<file path="src/rtl/parity_mem_arb_pkg.sv">
// Shared defaults and FSM state encoding for the parity-checked memory arbiter.
package mem_pkg;

   localparam int unsigned ADDR_W_DEF = 16;
   localparam int unsigned DATA_W_DEF = 8;

   typedef enum logic [1:0] {
      ST_IDLE  = 2'd0,
      ST_ISSUE = 2'd1,
      ST_CHECK = 2'd2,
      ST_RESP  = 2'd3
   } state_e;

endpackage

</file>
<file path="src/rtl/rr_arb2.sv">
// Two-way round-robin arbiter; the pointer names the requester that wins a tie.
module rr_arb2 (
   input  logic       clk,
   input  logic       rst_n,
   input  logic [1:0] req,
   input  logic       advance,
   output logic [1:0] gnt
);

   logic ptr;

   always_comb begin
      gnt = req;
      if (req == 2'b11) gnt = ptr ? 2'b10 : 2'b01;
   end

   // After a grant, priority passes to the requester that did not win.
   always_ff @(posedge clk or negedge rst_n) begin
      if (!rst_n)
         ptr <= 1'b0;
      else if (advance && (gnt != 2'b00))
         ptr <= gnt[0];
   end

endmodule

</file>
<file path="src/rtl/parity_mem_arb.sv">
// Two-requester memory front end: round-robin grant, single access, parity check on reads.
module parity_mem_arb
   import mem_pkg::*;
#(
   parameter int unsigned ADDR_W = ADDR_W_DEF,
   parameter int unsigned DATA_W = DATA_W_DEF,
   parameter int unsigned NREQ   = 2
) (
   input  logic                  clk,
   input  logic                  rst_n,
   input  logic [1:0]            req_valid,
   input  logic [1:0]            req_write,
   input  logic [2*ADDR_W-1:0]   req_addr,
   input  logic [2*DATA_W-1:0]   req_wdata,
   output logic [1:0]            req_ready,
   output logic [1:0]            rsp_valid,
   input  logic [1:0]            rsp_ready,
   output logic [DATA_W-1:0]     rsp_rdata,
   output logic                  rsp_perr,
   output logic                  mem_write,
   output logic                  mem_read,
   output logic [ADDR_W-1:0]     mem_addr,
   output logic [DATA_W-1:0]     mem_wdata,
   input  logic [DATA_W:0]       mem_rdata,
   output logic [7:0]            perr_count
);

   state_e              state;
   logic                gnt_idx;
   logic                lat_write;
   logic [ADDR_W-1:0]   lat_addr;
   logic [DATA_W-1:0]   lat_wdata;
   logic [DATA_W-1:0]   rdata_q;
   logic                perr_q;
   logic [7:0]          perr_cnt;
   logic                in_idle;
   logic [1:0]          arb_req;
   logic [1:0]          gnt;
   logic                perr_calc;

   // Gating with rst_n keeps req_ready low while reset is held.
   assign in_idle = rst_n && (state == ST_IDLE);
   assign arb_req = req_valid & {2{in_idle}};

   rr_arb2 u_arb (
      .clk     (clk),
      .rst_n   (rst_n),
      .req     (arb_req),
      .advance (in_idle),
      .gnt     (gnt)
   );

   assign perr_calc = mem_rdata[DATA_W] ^ (^mem_rdata[DATA_W-1:0]);

   always_ff @(posedge clk or negedge rst_n) begin
      if (!rst_n) begin
         state     <= ST_IDLE;
         gnt_idx   <= 1'b0;
         lat_write <= 1'b0;
         lat_addr  <= '0;
         lat_wdata <= '0;
         rdata_q   <= '0;
         perr_q    <= 1'b0;
         perr_cnt  <= '0;
      end else begin
         case (state)
            ST_IDLE: begin
               if (gnt != 2'b00) begin
                  gnt_idx   <= gnt[1];
                  lat_write <= req_write[gnt[1]];
                  lat_addr  <= gnt[1] ? req_addr[ADDR_W +: ADDR_W] : req_addr[0 +: ADDR_W];
                  lat_wdata <= gnt[1] ? req_wdata[DATA_W +: DATA_W] : req_wdata[0 +: DATA_W];
                  state     <= ST_ISSUE;
               end
            end
            ST_ISSUE: begin
               if (lat_write) begin
                  rdata_q <= '0;
                  perr_q  <= 1'b0;
                  state   <= ST_RESP;
               end else begin
                  state   <= ST_CHECK;
               end
            end
            ST_CHECK: begin
               rdata_q <= mem_rdata[DATA_W-1:0];
               perr_q  <= perr_calc;
               if (perr_calc && (perr_cnt != 8'hFF))
                  perr_cnt <= perr_cnt + 8'd1;
               state   <= ST_RESP;
            end
            ST_RESP: begin
               if (rsp_ready[gnt_idx]) state <= ST_IDLE;
            end
            default: state <= ST_IDLE;
         endcase
      end
   end

   assign req_ready  = gnt;
   assign rsp_valid  = (state == ST_RESP) ? (gnt_idx ? 2'b10 : 2'b01) : 2'b00;
   assign rsp_rdata  = rdata_q;
   assign rsp_perr   = perr_q;
   assign mem_write  = (state == ST_ISSUE) &&  lat_write;
   assign mem_read   = (state == ST_ISSUE) && !lat_write;
   assign mem_addr   = lat_addr;
   assign mem_wdata  = lat_wdata;
   assign perr_count = perr_cnt;

endmodule

</file>
<file path="config.mk">
export PLATFORM = asap7
export DESIGN_NAME = parity_mem_arb
export DESIGN_NICKNAME = d
export VERILOG_FILES = /design/src/rtl/parity_mem_arb_pkg.sv /design/src/rtl/rr_arb2.sv /design/src/rtl/parity_mem_arb.sv
export SDC_FILE = /design/constraint.sdc
export NUM_CORES = 1
export LEC_CHECK = 0
export ABC_CLOCK_PERIOD_IN_PS = 328
export BUFFER_PORTS_ARGS = -buffer_cell BUFx2_ASAP7_75t_R
export CAP_MARGIN = 5
export CORE_MARGIN = 2.5
export CORE_UTILIZATION = 45
export CORNER = TC
export CTS_CLUSTER_SIZE = 8
export DETAILED_ROUTE_END_ITERATION = 6
export PLACE_DENSITY_LB_ADDON = 0.1
export RECOVER_POWER = 100
export SKIP_CTS_REPAIR_TIMING = 1
export SYNTH_ARGS = -nofsm -noshare
export SYNTH_HDL_FRONTEND = slang
export SYNTH_HIERARCHICAL = 1
export SYNTH_MINIMUM_KEEP_SIZE = 0
export SYNTH_SLANG_ARGS = --single-unit
</file>
<file path="constraint.sdc">
# times in ps, capacitances in fF
create_clock -name clk -period 328 [get_ports clk]
set_clock_uncertainty 5 [all_clocks]
set_input_delay 0 -clock clk [delete_from_list [all_inputs] [get_ports clk]]
set_output_delay 0 -clock clk [all_outputs]
set_load 2 [all_outputs]
</file>
==> results of run 1 <==
cell usage after synthesis, drive strengths merged:
cell | instances | share of area
TIEHI | 2 | 0.0023
OA211 | 25 | 0.077
OR4 | 5 | 0.014
OR5 | 1 | 0.0031
AOI21 | 28 | 0.087
NOR2 | 1 | 0.0023
XOR2 | 1 | 0.0043
DFFASRHQN | 46 | 0.46
AND3 | 11 | 0.026
AND2 | 7 | 0.016
INV | 72 | 0.083
OR2 | 2 | 0.0046
AO21 | 9 | 0.021
BUF | 13 | 0.025
XNOR2 | 12 | 0.054
NAND2 | 31 | 0.072
OAI21 | 4 | 0.012
OA21 | 5 | 0.014
OR3 | 9 | 0.021
cells by family (layout without fill, tap and decap cells):
group,after synthesis,count (layout)
compound gates,71,72
xor+xnor,13,13
buf+inv,85,299
flops,46,46
other cells,2,46
simple gates,67,67
sequential cells by signal (all words and copies together) (netlist names):
| register | flops |
|---|---|
| gnt_idx | 1 |
| lat_write | 1 |
| mem_addr | 16 |
| mem_wdata | 8 |
| perr_count | 8 |
| rsp_perr | 1 |
| rsp_rdata | 8 |
| state | 2 |
| u_arb/ptr | 1 |
layer usage:
metal | vias up | wire [um] | GRT usage
M7 | - | 0 | 0
M4 | 73 | 167 | 0.0479
M5 | 0 | 88 | 0.0326
M2 | 1823 | 328 | 0.0982
M6 | 0 | 0 | 0
M3 | 238 | 516 | 0.100
M1 | 1354 | - | -
power by group through the flow:
stage / combinational, mW / sequential, mW / clock [mW]
after CTS: 0.378 / 0.333 / 0.0808
final: 0.413 / 0.333 / 0.0795
after global routing: 0.438 / 0.339 / 0.0838
after global placement: 0.374 / 0.339 / 0
after floorplan: 0.250 / 0.334 / 0
after detailed placement: 0.378 / 0.340 / 0
area by class of cell:
| cell class | count | share of cell area |
|---|---|---|
| clock inverters | 1 | 0.00126 |
| flip-flops and latches | 46 | 0.303 |
| well taps | 66 | 0.0334 |
| multi-input cells | 152 | 0.282 |
| inverters | 72 | 0.0546 |
| tie cells | 46 | 0.0349 |
| clock buffers | 6 | 0.00936 |
| repair buffers | 220 | 0.282 |
worst paths after layout:
| check | from | end | slack (ps) |
|---|---|---|---|
| hold reg to reg | mem_addr[9]$_DFFE_PN0P_ | mem_addr[9]$_DFFE_PN0P_ | 50 |
| setup / recovery | state[0]$_DFFE_PN0P_ | mem_addr[8]$_DFFE_PN0P_ | 10 |
| min in group asynchronous | rst_n | rsp_perr$_DFFE_PN0P_ | 26 |
| hold / removal | req_addr[5] | mem_addr[5]$_DFFE_PN0P_ | -31 |
| setup reg to reg | state[0]$_DFFE_PN0P_ | mem_addr[8]$_DFFE_PN0P_ | 10 |
| max in group asynchronous | rst_n | mem_addr[13]$_DFFE_PN0P_ | 247 |
per-stage QoR:
stage          instances  hold slack (ps)
2_1_floorplan        328            -26.2
3_3_place_gp         499             22.4
3_5_place_dp         499             22.8
4_1_cts              506            -47.7
5_1_grt              609            -31.3
6_report             609            -31.2
critical path, stage by stage (launching register included):
cell         delay, ps
DFFASRHQNx1         67
AND3x2              37
AND2x2              26
INVx1               13
AOI21x1             23
BUFx10              40
NAND2x1             17
OA211x2             40
AOI21x1             13
==> out/qor.yml, run 1 <==
floorplan:
  die-height_um: 14.2
  start_util: 0.467
  chip_width_um: 14.2
  rows: 33
  ioPinCount: 112
  core_outline_area_sq_um: 80.8
  dieArea_sq_um: 200
final_layout:
  post-route-util: 0.713
  multi_input_combinational_cell_area_sq_um: 16.2
  filler_cell_count: 444
  final_layout_size_suffix_gt1_frac: 0.506
  n_antenna_cell: 0
  most-common-layout-cells: "BUFx2, INVx1, DFFASRHQNx1, TIEHIx1, NAND2x1"
  finish.instance_area_sq_um: 57.6
  final_nets: 608
  final-seq-area_sq_um: 17.4
  area.growth.synth_to_final_pct: 52.7
  layout_commonest_cell: "BUFx2"
drt:
  vias_per_cell: 5.73
  route.final.wire_length_um: 1100
  routed_wire_length_per_instance_um: 1.81
  drc: 0
  drtPass1Iterations: 4
  vias: 3488
  drtAntennaViolNets: 0
  drc_marker_count_from_the_first_detailed_route_iteration: 54
place:
  pre_cts_slack_ps: 17.5
  routabilityCongestion: 0.497
  post-dp-hpwl_um: 768
  dpl_cell_area_sq_um: 49.5
  portBuffers: 111
yosys:
  cell_count_after_synthesis: 284
  syn-cell-area_sq_um: 37.7
  yosysWarnings: 33
  synthDistinctLibCells: 21
  ys_seq_area_frac: 0.462
  synth_compound_gate_area_share: 0.211
  synthSimpleGateAreaFrac: 0.158
  synthAdderAreaFrac: 0
  syn_avg_cell_area_sq_um: 0.133
  number_of_storage_elements_in_the_synthesis_netlist: 46
  synth_comb_area_leader: "compound AO/OA/AOI/OAI gates"
  post_synth_xor_area_fraction: 0.0580
cts:
  clkSlewWorstSetupHoldPaths_ps: 42
  cts_buffer_depth: 2
  insertion_delay_ps: 55
  clock_tree.htree_level_count: 2
  cts_tree: "built"
  cts_buffers: 5
  numClockSinks: 46
  cts_root_buffer: "BUFx2"
timing:
  final_hold_viol_count: 15
  setup_slack_ps: 9.70
  post_route_clock_period_utilization: 0.970
  timing.final.crit_period_ps: 318
  final_max_slew_viol_count: 0
  totalNegativeSetupSlack_ps: 0
  timing_worst_slew_pin_value_ps: 204
  worst_hold_slack_ps: -31.2
  max_slew_margin: 0.363
  setup_viol: 0
  max_freq_mhz: 3140
critical_path:
  worst_ep_required_time_ps: 360
  endpoint_class_of_the_critical_path: "register"
  crit_fanout: 54
  cp_launch_type: "register"
  path_class: "register to register"
  worst-r2r-cell-count: 8
  critical_path_arrival_ps: 350
global_routing:
  aggregate_global_routing_overflow: 0
  grtUsageTotal: 0.0559
  largest_net_degree_at_the_start_of_global_routing: 55
  first_global_vias: 2694
  grt_first_pass_wirelength_um: 1410
power:
  power.density_cell_area_nw_per_um2: 14300
  seq_power_share: 0.403
  power.ir.vdd_worst_mv: 4.39
  finalPower_mw: 0.825
  power_switching_mw: 0.317
  power.share.clock: 0.096
  static-leakage-power_nw: 43.9
  combinationalPowerShare: 0.500
  p_int_mw: 0.508
  sw_frac_of_total: 0.384
run_status:
  failing_checks: "negative hold slack"
  run_status: "complete, but fails checks"
job:
  max-cap-violations: 0
hold_path:
  whs_path_depth: 4
  holdCritPathClass: "input port to register"
(Power assumes the default switching activity.)
==> inputs of run 2 (changes only) <==
--- a/config.mk
+++ b/config.mk
@@ -5,11 +5,12 @@
 export SDC_FILE = /design/constraint.sdc
 export NUM_CORES = 1
 export LEC_CHECK = 0
+export ABC_AREA = 1
 export ABC_CLOCK_PERIOD_IN_PS = 328
 export BUFFER_PORTS_ARGS = -buffer_cell BUFx2_ASAP7_75t_R
 export CAP_MARGIN = 5
 export CORE_MARGIN = 2.5
-export CORE_UTILIZATION = 45
+export CORE_UTILIZATION = 40
 export CORNER = TC
 export CTS_CLUSTER_SIZE = 8
 export DETAILED_ROUTE_END_ITERATION = 6
==> run 2 against run 1 <==
Compared with the run above:
- the run still ends with negative hold slack unresolved
- design area is 4.3% higher
- setup slack improved by 12 ps
- core utilization down 9.0 points
- synthesized cell count is 8.1% higher
- critical path type unchanged
- sequential power is 5% higher
- highest routed layer unchanged
- via count increased by 1.7%
==> out/qor.yml, run 2 <==
run_status:
  run_status: "complete, but fails checks"
  failing_checks: "negative hold slack"
final_layout:
  layout.cells.non_filler: 643  # +5.6%
  final_nets: 636  # +4.6%
  post-route-util: 0.623  # -0.0904
  area.growth.synth_to_final_pct: 50.7
  finish.instance_area_sq_um: 60.1  # +4.3%
  largest_reg_flops: 16  # unchanged
  n_antenna_cell: 0  # unchanged
  final_layout_size_suffix_gt1_frac: 0.489  # -0.0178
  layout_commonest_cell: "BUFx2"
  most-common-layout-cells: "BUFx2, INVx1, AO21x1"
critical_path:
  timing.critical_path.slowest_cell_delay_ps: 67  # about the same
  path_class: "register to register"
  crit_fanout: 28  # -48%
  number_of_buffer_and_inverter_stages_on_the_critical_path: 4  # +2
  crit_slowest_cell: "DFFASRHQNx1"
  critical_path_arrival_ps: 341  # -9 ps
  cp_launch_type: "register"
  endpoint_class_of_the_critical_path: "register"
  worst_path_dominant_cell_family: "buffers and inverters"
  worst_ep_required_time_ps: 362  # +2 ps
  crit_chain: "AND2x2 > AND3x1 > INVx1 > AOI21x1 > BUFx6f > INVx1 > BUFx3 > AO21x1 > AO21x1"
cts:
  cts_buffer_depth: 2  # unchanged
  numClockSinks: 46  # unchanged
  insertion_delay_ps: 54  # -2 ps
  cts_buffers: 5  # unchanged
  clock_tree.htree_level_count: 2  # unchanged
  cts_root_buffer: "BUFx2"
  cts_tree: "built"
  clkSlewWorstSetupHoldPaths_ps: 38  # -4 ps
floorplan:
  chip_width_um: 15.0  # +5.9%
  core_outline_area_sq_um: 96.6  # +19%
  die-height_um: 15.0  # +5.9%
  ioPinCount: 112  # unchanged
  rows: 36  # +9.1%
  dieArea_sq_um: 225  # +12%
  start_util: 0.413  # -0.0536
power:
  power.share.clock: 0.074  # -0.022
  seq_power_share: 0.366  # -0.037
  finalPower_mw: 0.952  # +15%
  sw_frac_of_total: 0.394  # +0.0100
  power.density_cell_area_nw_per_um2: 15800  # +11%
  power_switching_mw: 0.376  # +18%
  power.ir.vdd_worst_mv: 5.88  # +34%
  static-leakage-power_nw: 43.0  # -2.0%
  combinationalPowerShare: 0.560  # +0.060
  p_int_mw: 0.577  # +14%
global_routing:
  grt_first_pass_wirelength_um: 1540  # +9.2%
  first_global_vias: 3070  # +14%
  largest_net_degree_at_the_start_of_global_routing: 45  # -18%
  aggregate_global_routing_overflow: 0  # unchanged
  grtUsageTotal: 0.0534  # -0.00253
timing:
  timing.final.crit_period_ps: 307  # -11.6 ps
  setup_slack_ps: 21.3  # +11.6 ps
  max_slew_margin: 0.380  # +0.0171
  max_freq_mhz: 3260  # +3.8%
  grt_setup_unrepaired: "false"
  final_hold_viol_count: 12  # -3
  final_max_slew_viol_count: 0  # unchanged
  setup_viol: 0  # unchanged
  post_route_clock_period_utilization: 0.935  # -0.0353
  worst_hold_slack_ps: -13.6  # +17.6 ps
  totalNegativeSetupSlack_ps: 0  # unchanged
  timing_worst_slew_pin_value_ps: 198  # -5.47 ps
job:
  max-cap-violations: 0  # unchanged
yosys:
  syn_avg_cell_area_sq_um: 0.130  # -2.2%
  post_synth_most_frequent_cells: "AO21x1, INVx1, DFFASRHQNx1, NOR2x1, AND2x2"
  synthDominantCellAreaShare: 0.437  # -0.0252
  synthMostInstantiatedCell: "AO21x1"
  number_of_storage_elements_in_the_synthesis_netlist: 46  # unchanged
  syn-cell-area_sq_um: 39.9  # +5.8%
  cell_count_after_synthesis: 307  # +8.1%
  ys_seq_area_frac: 0.437  # -0.0252
  synth.area.top_cells: "DFFASRHQNx1, AO21x1, NOR2x1"
  yosysWarnings: 33  # unchanged
  cell_accounting_for_the_most_synthesized_area: "DFFASRHQNx1"
  synthDistinctLibCells: 27  # +29%
  asyncSetResetFlopFracSynth: 1.00  # unchanged
  dominantRegCellSynth: "DFFASRHQNx1"
drt:
  drc: 0  # unchanged
  vias_per_cell: 5.52  # -3.7%
  drc_marker_count_from_the_first_detailed_route_iteration: 83  # +54%
  drtPass1Iterations: 3  # -1
  routed_wire_length_per_instance_um: 1.67  # -7.8%
  vias: 3547  # +1.7%
  drtAntennaViolNets: 0  # unchanged
  route.final.wire_length_um: 1070  # -2.6%
place:
  pre_cts_slack_ps: 30.1  # +12.6 ps
  placed_cells_incl_taps: 528  # +5.8%
  dpl_cell_area_sq_um: 51.9  # +4.9%
  portBuffers: 111  # unchanged
  routabilityCongestion: 0.518  # +4.1%
  post-dp-hpwl_um: 807  # +5.0%
hold_path:
  holdCritPathClass: "input port to register"
run 2: changes by cell type after synthesis, sizes merged, moves of 6 or more:
cell / previous run / this run
AND2: 7 / 32
NAND2: 31 / 9
AO32: 0 / 8
NOR2: 1 / 42
OA211: 25 / 1
XNOR2: 12 / 2
AO21: 9 / 54
OR3: 9 / 1
INV: 72 / 58
AOI21: 28 / 12
XOR2: 1 / 7
run 2: worst paths after layout:
check	end	start	cells past startpoint	slack (ps)
min in group asynchronous	state[1]$_DFFE_PN0P_	rst_n	6	9
worst min-delay path	mem_addr[1]$_DFFE_PN0P_	req_addr[17]	4	-14
worst max-delay path	lat_write$_DFFE_PN0P_	state[1]$_DFFE_PN0P_	9	21
max in group asynchronous	perr_count[1]$_DFFE_PN0P_	rst_n	7	191
worst min register to register	rsp_perr$_DFFE_PN0P_	rsp_perr$_DFFE_PN0P_	2	63
worst max register to register	lat_write$_DFFE_PN0P_	state[1]$_DFFE_PN0P_	9	21
run 2: cell families (layout without fill, tap and decap cells):
| kind of cell | after synthesis | count (layout) | synth area share |
|---|---|---|---|
| AOI/OAI and AO/OA | 81 | 81 | 0.198 |
| xor gates and xnor gates | 9 | 9 | 0.0376 |
| buffers and inverters | 71 | 291 | 0.0899 |
| DFF | 46 | 46 | 0.437 |
| other | 2 | 46 | 0.00219 |
| and+or+nand+nor | 98 | 98 | 0.235 |
run 2: power by group through the flow:
stage	clock network (mW)	registers (mW)	logic (mW)
finish	0.0704	0.349	0.533
global route	0.0781	0.354	0.569
CTS	0.0738	0.350	0.502
detailed placement	0	0.356	0.500
global placement	0	0.356	0.497
floorplan	0	0.349	0.359
run 2: worst min-delay path: stages:
cell,delay [ps]
BUFx2,14
AND2x2,17
AO21x1,16
AO21x1,19
run 2: layer usage:
| metal | vias to the layer above | global-route usage | routed length, um |
|---|---|---|---|
| M1 | 1441 | - | - |
| M2 | 1831 | 0.0893 | 343 |
| M6 | 0 | 0 | 0 |
| M5 | 0 | 0.0339 | 96 |
| M4 | 61 | 0.0487 | 150 |
| M3 | 214 | 0.0945 | 481 |
| M7 | - | 0 | 0 |
run 2: area by class of cell:
cell class	count	area, sq um
multi-input cells	188	18.8
tie cells	46	2.01
well taps	72	2.10
repair buffers	226	16.7
flip-flops and latches	46	17.4
fillers	566	36.5
inverters	58	2.55
clock buffers	7	0.510
==> inputs of run 3 (changes only) <==
--- a/config.mk
+++ b/config.mk
@@ -6,10 +6,9 @@
 export NUM_CORES = 1
 export LEC_CHECK = 0
 export ABC_AREA = 1
-export ABC_CLOCK_PERIOD_IN_PS = 328
+export ABC_CLOCK_PERIOD_IN_PS = 320
 export BUFFER_PORTS_ARGS = -buffer_cell BUFx2_ASAP7_75t_R
 export CAP_MARGIN = 5
-export CORE_MARGIN = 2.5
 export CORE_UTILIZATION = 40
 export CORNER = TC
 export CTS_CLUSTER_SIZE = 8
==> constraint.sdc (replaced) <==
# times in ps, capacitances in fF
create_clock -name clk -period 320 [get_ports clk]
set_clock_uncertainty 5 [all_clocks]
set_input_delay 0 -clock clk [delete_from_list [all_inputs] [get_ports clk]]
set_output_delay 0 -clock clk [all_outputs]
set_load 2 [all_outputs]
==> run 3 against run 2 <==
Compared with the run above:
- the flow still finishes with violations (negative hold slack)
- non-clock buffer count increased by 2
- core utilization is 0.29 points higher
- design area rose by 0.46%
- critical path depth unchanged
- final cell count increased by 0.47%
- hold slack improved by 13 ps
- via count shrank 1.2%
- fmax fell by 0.46%
- clock-buffer cell count shrank 1
- sequential share of layout area down 0.13 points
- combinational power increased by 4.1%
- critical endpoint unchanged
- largest power group unchanged
- highest routed layer unchanged
==> out/qor.yml, run 3 (synthesized netlist as in run 2, its figures left out) <==
final_layout:
  layout_commonest_cell: "BUFx2"
  area.growth.synth_to_final_pct: 51.4
  layout.cells.non_filler: 646  # +0.47%
  n_antenna_cell: 0  # unchanged
  final_nets: 638  # +0.31%
  final_layout_size_suffix_gt1_frac: 0.491  # +0.00267
  most-common-layout-cells: "BUFx2, INVx1, AO21x1"
  largest_reg_flops: 16  # unchanged
  finish.instance_area_sq_um: 60.4  # +0.46%
  post-route-util: 0.625  # +0.00287
power:
  p_int_mw: 0.605  # +4.9%
  static-leakage-power_nw: 43.4  # +0.90%
  seq_power_share: 0.357  # -0.009
  power.share.clock: 0.085  # +0.011
  finalPower_mw: 0.994  # +4.4%
  power.density_cell_area_nw_per_um2: 16500  # +3.9%
  power_switching_mw: 0.389  # +3.6%
  power.ir.vdd_worst_mv: 4.87  # -17%
  sw_frac_of_total: 0.391  # -0.00312
  combinationalPowerShare: 0.558  # -0.002
critical_path:
  crit_fanout: 52  # +86%
  reg2reg_slack_ps: 12  # -9 ps
  worst_path_dominant_cell_family: "simple AND/OR/NAND/NOR gates"
  path_class: "register to register"
  cp_launch_type: "register"
  crit_chain: "AND2x2 > AND3x1 > INVx2 > OA21x2 > NOR2x1 > NOR2x2 > BUFx10 > NOR2x1 > AO21x1"
  endpoint_class_of_the_critical_path: "register"
  timing.critical_path.slowest_cell_delay_ps: 67  # about the same
  cp_common_cell: "NOR2x1"
  crit_slowest_cell: "DFFASRHQNx1"
  critical_path_arrival_ps: 342  # +2 ps
  number_of_buffer_and_inverter_stages_on_the_critical_path: 2  # -2
  worst_ep_required_time_ps: 354  # -8 ps
drt:
  drc_marker_count_from_the_first_detailed_route_iteration: 70  # -16%
  routed.top_layer: "M5"
  wl_m2_um: 325  # -5.2%
  wl_m4_um: 91  # -39%
  m3_wl_post_dr_um: 427  # -11%
  vias_per_cell: 5.43  # -1.6%
  drtPass1Iterations: 3  # unchanged
  drtAntennaViolNets: 0  # unchanged
  drc: 0  # unchanged
  vias: 3505  # -1.2%
  routed_wire_length_per_instance_um: 1.39  # -16%
  route.final.wire_length_um: 901  # -16%
place:
  placed_cells_incl_taps: 530  # +0.38%
  post-dp-hpwl_um: 653  # -19%
  dpl_cell_area_sq_um: 52.1  # +0.34%
  portBuffers: 111  # unchanged
  routabilityCongestion: 0.532  # +2.7%
  pre_cts_slack_ps: 30.8  # +0.724 ps
floorplan:
  core_outline_area_sq_um: 96.6  # unchanged
  die-height_um: 12.0  # -20%
  dieArea_sq_um: 144  # -36%
  ioPinCount: 112  # unchanged
  rows: 36  # unchanged
  chip_width_um: 12.0  # -20%
  start_util: 0.413  # unchanged
timing:
  timing_worst_slew_pin_value_ps: 149  # -49.0 ps
  post_route_clock_period_utilization: 0.963  # +0.0278
  timing.final.crit_period_ps: 308  # +1.41 ps
  setup_viol: 0  # unchanged
  max_freq_mhz: 3250  # -0.46%
  setup_slack_ps: 11.9  # -9.41 ps
  totalNegativeSetupSlack_ps: 0  # unchanged
  grt_setup_unrepaired: "false"
  worst_hold_slack_ps: -0.430  # +13.2 ps
  max_slew_margin: 0.534  # +0.153
  final_hold_viol_count: 2  # -10
  final_max_slew_viol_count: 0  # unchanged
global_routing:
  grtUsageTotal: 0.0706  # +0.0172
  aggregate_global_routing_overflow: 0  # unchanged
  largest_net_degree_at_the_start_of_global_routing: 53  # +18%
  grt_first_pass_wirelength_um: 1360  # -12%
  first_global_vias: 3081  # +0.36%
cts:
  insertion_delay_ps: 56  # +2 ps
  cts_root_buffer: "BUFx2"
  cts_buffers: 5  # unchanged
  clock_tree.htree_level_count: 2  # unchanged
  cts_buffer_depth: 2  # unchanged
  cts_tree: "built"
  numClockSinks: 46  # unchanged
  clkSlewWorstSetupHoldPaths_ps: 44  # +6 ps
hold_path:
  holdCritPathClass: "input port to register"
job:
  max-cap-violations: 0  # unchanged
run_status:
  run_status: "complete, but fails checks"
  failing_checks: "negative hold slack"
-- run 3: final cells by class --
| class | instances | area [sq um] |
|---|---|---|
| Fill cell | 593 | 36.2 |
| Multi-Input combinational cell | 188 | 18.7 |
| Sequential cell | 46 | 17.4 |
| Timing Repair Buffer | 228 | 16.9 |
| Inverter | 58 | 2.57 |
| Tap cell | 72 | 2.10 |
| Tie cell | 46 | 2.01 |
| Clock buffer | 6 | 0.539 |
| Clock inverter | 2 | 0.146 |
-- run 3: power by group through the flow --
stage / registers, mW / clock network (mW) / logic [mW]
final: 0.355 / 0.0850 / 0.555
after detailed placement: 0.363 / 0 / 0.511
after global routing: 0.361 / 0.0905 / 0.585
after global placement: 0.363 / 0 / 0.506
after CTS: 0.357 / 0.0870 / 0.512
after floorplan: 0.357 / 0 / 0.369
-- run 3: tightest hold or removal path, stage by stage --
cell and delay, ps:
BUFx2 15, AND2x2 17, AO21x1 17, BUFx2 17, AO21x1 18
-- run 3: path summary, 6_finish.rpt --
path / from / endpoint / depth (start not counted)
max in group asynchronous: rst_n / mem_wdata[2]$_DFFE_PN0P_ / 4
hold reg to reg: rsp_perr$_DFFE_PN0P_ / rsp_perr$_DFFE_PN0P_ / 2
hold / removal: req_addr[24] / mem_addr[8]$_DFFE_PN0P_ / 5
min in group asynchronous: rst_n / state[1]$_DFFE_PN0P_ / 5
setup / recovery: state[1]$_DFFE_PN0P_ / lat_write$_DFFE_PN0P_ / 9
setup reg to reg: state[1]$_DFFE_PN0P_ / lat_write$_DFFE_PN0P_ / 9
-- run 3: routing by layer --
layer | up-vias | GRT usage
M6 | 0 | 0
M2 | 1815 | 0.144
M4 | 60 | 0.0391
M3 | 186 | 0.136
M1 | 1444 | -
M5 | 0 | 0.0297
M7 | - | 0
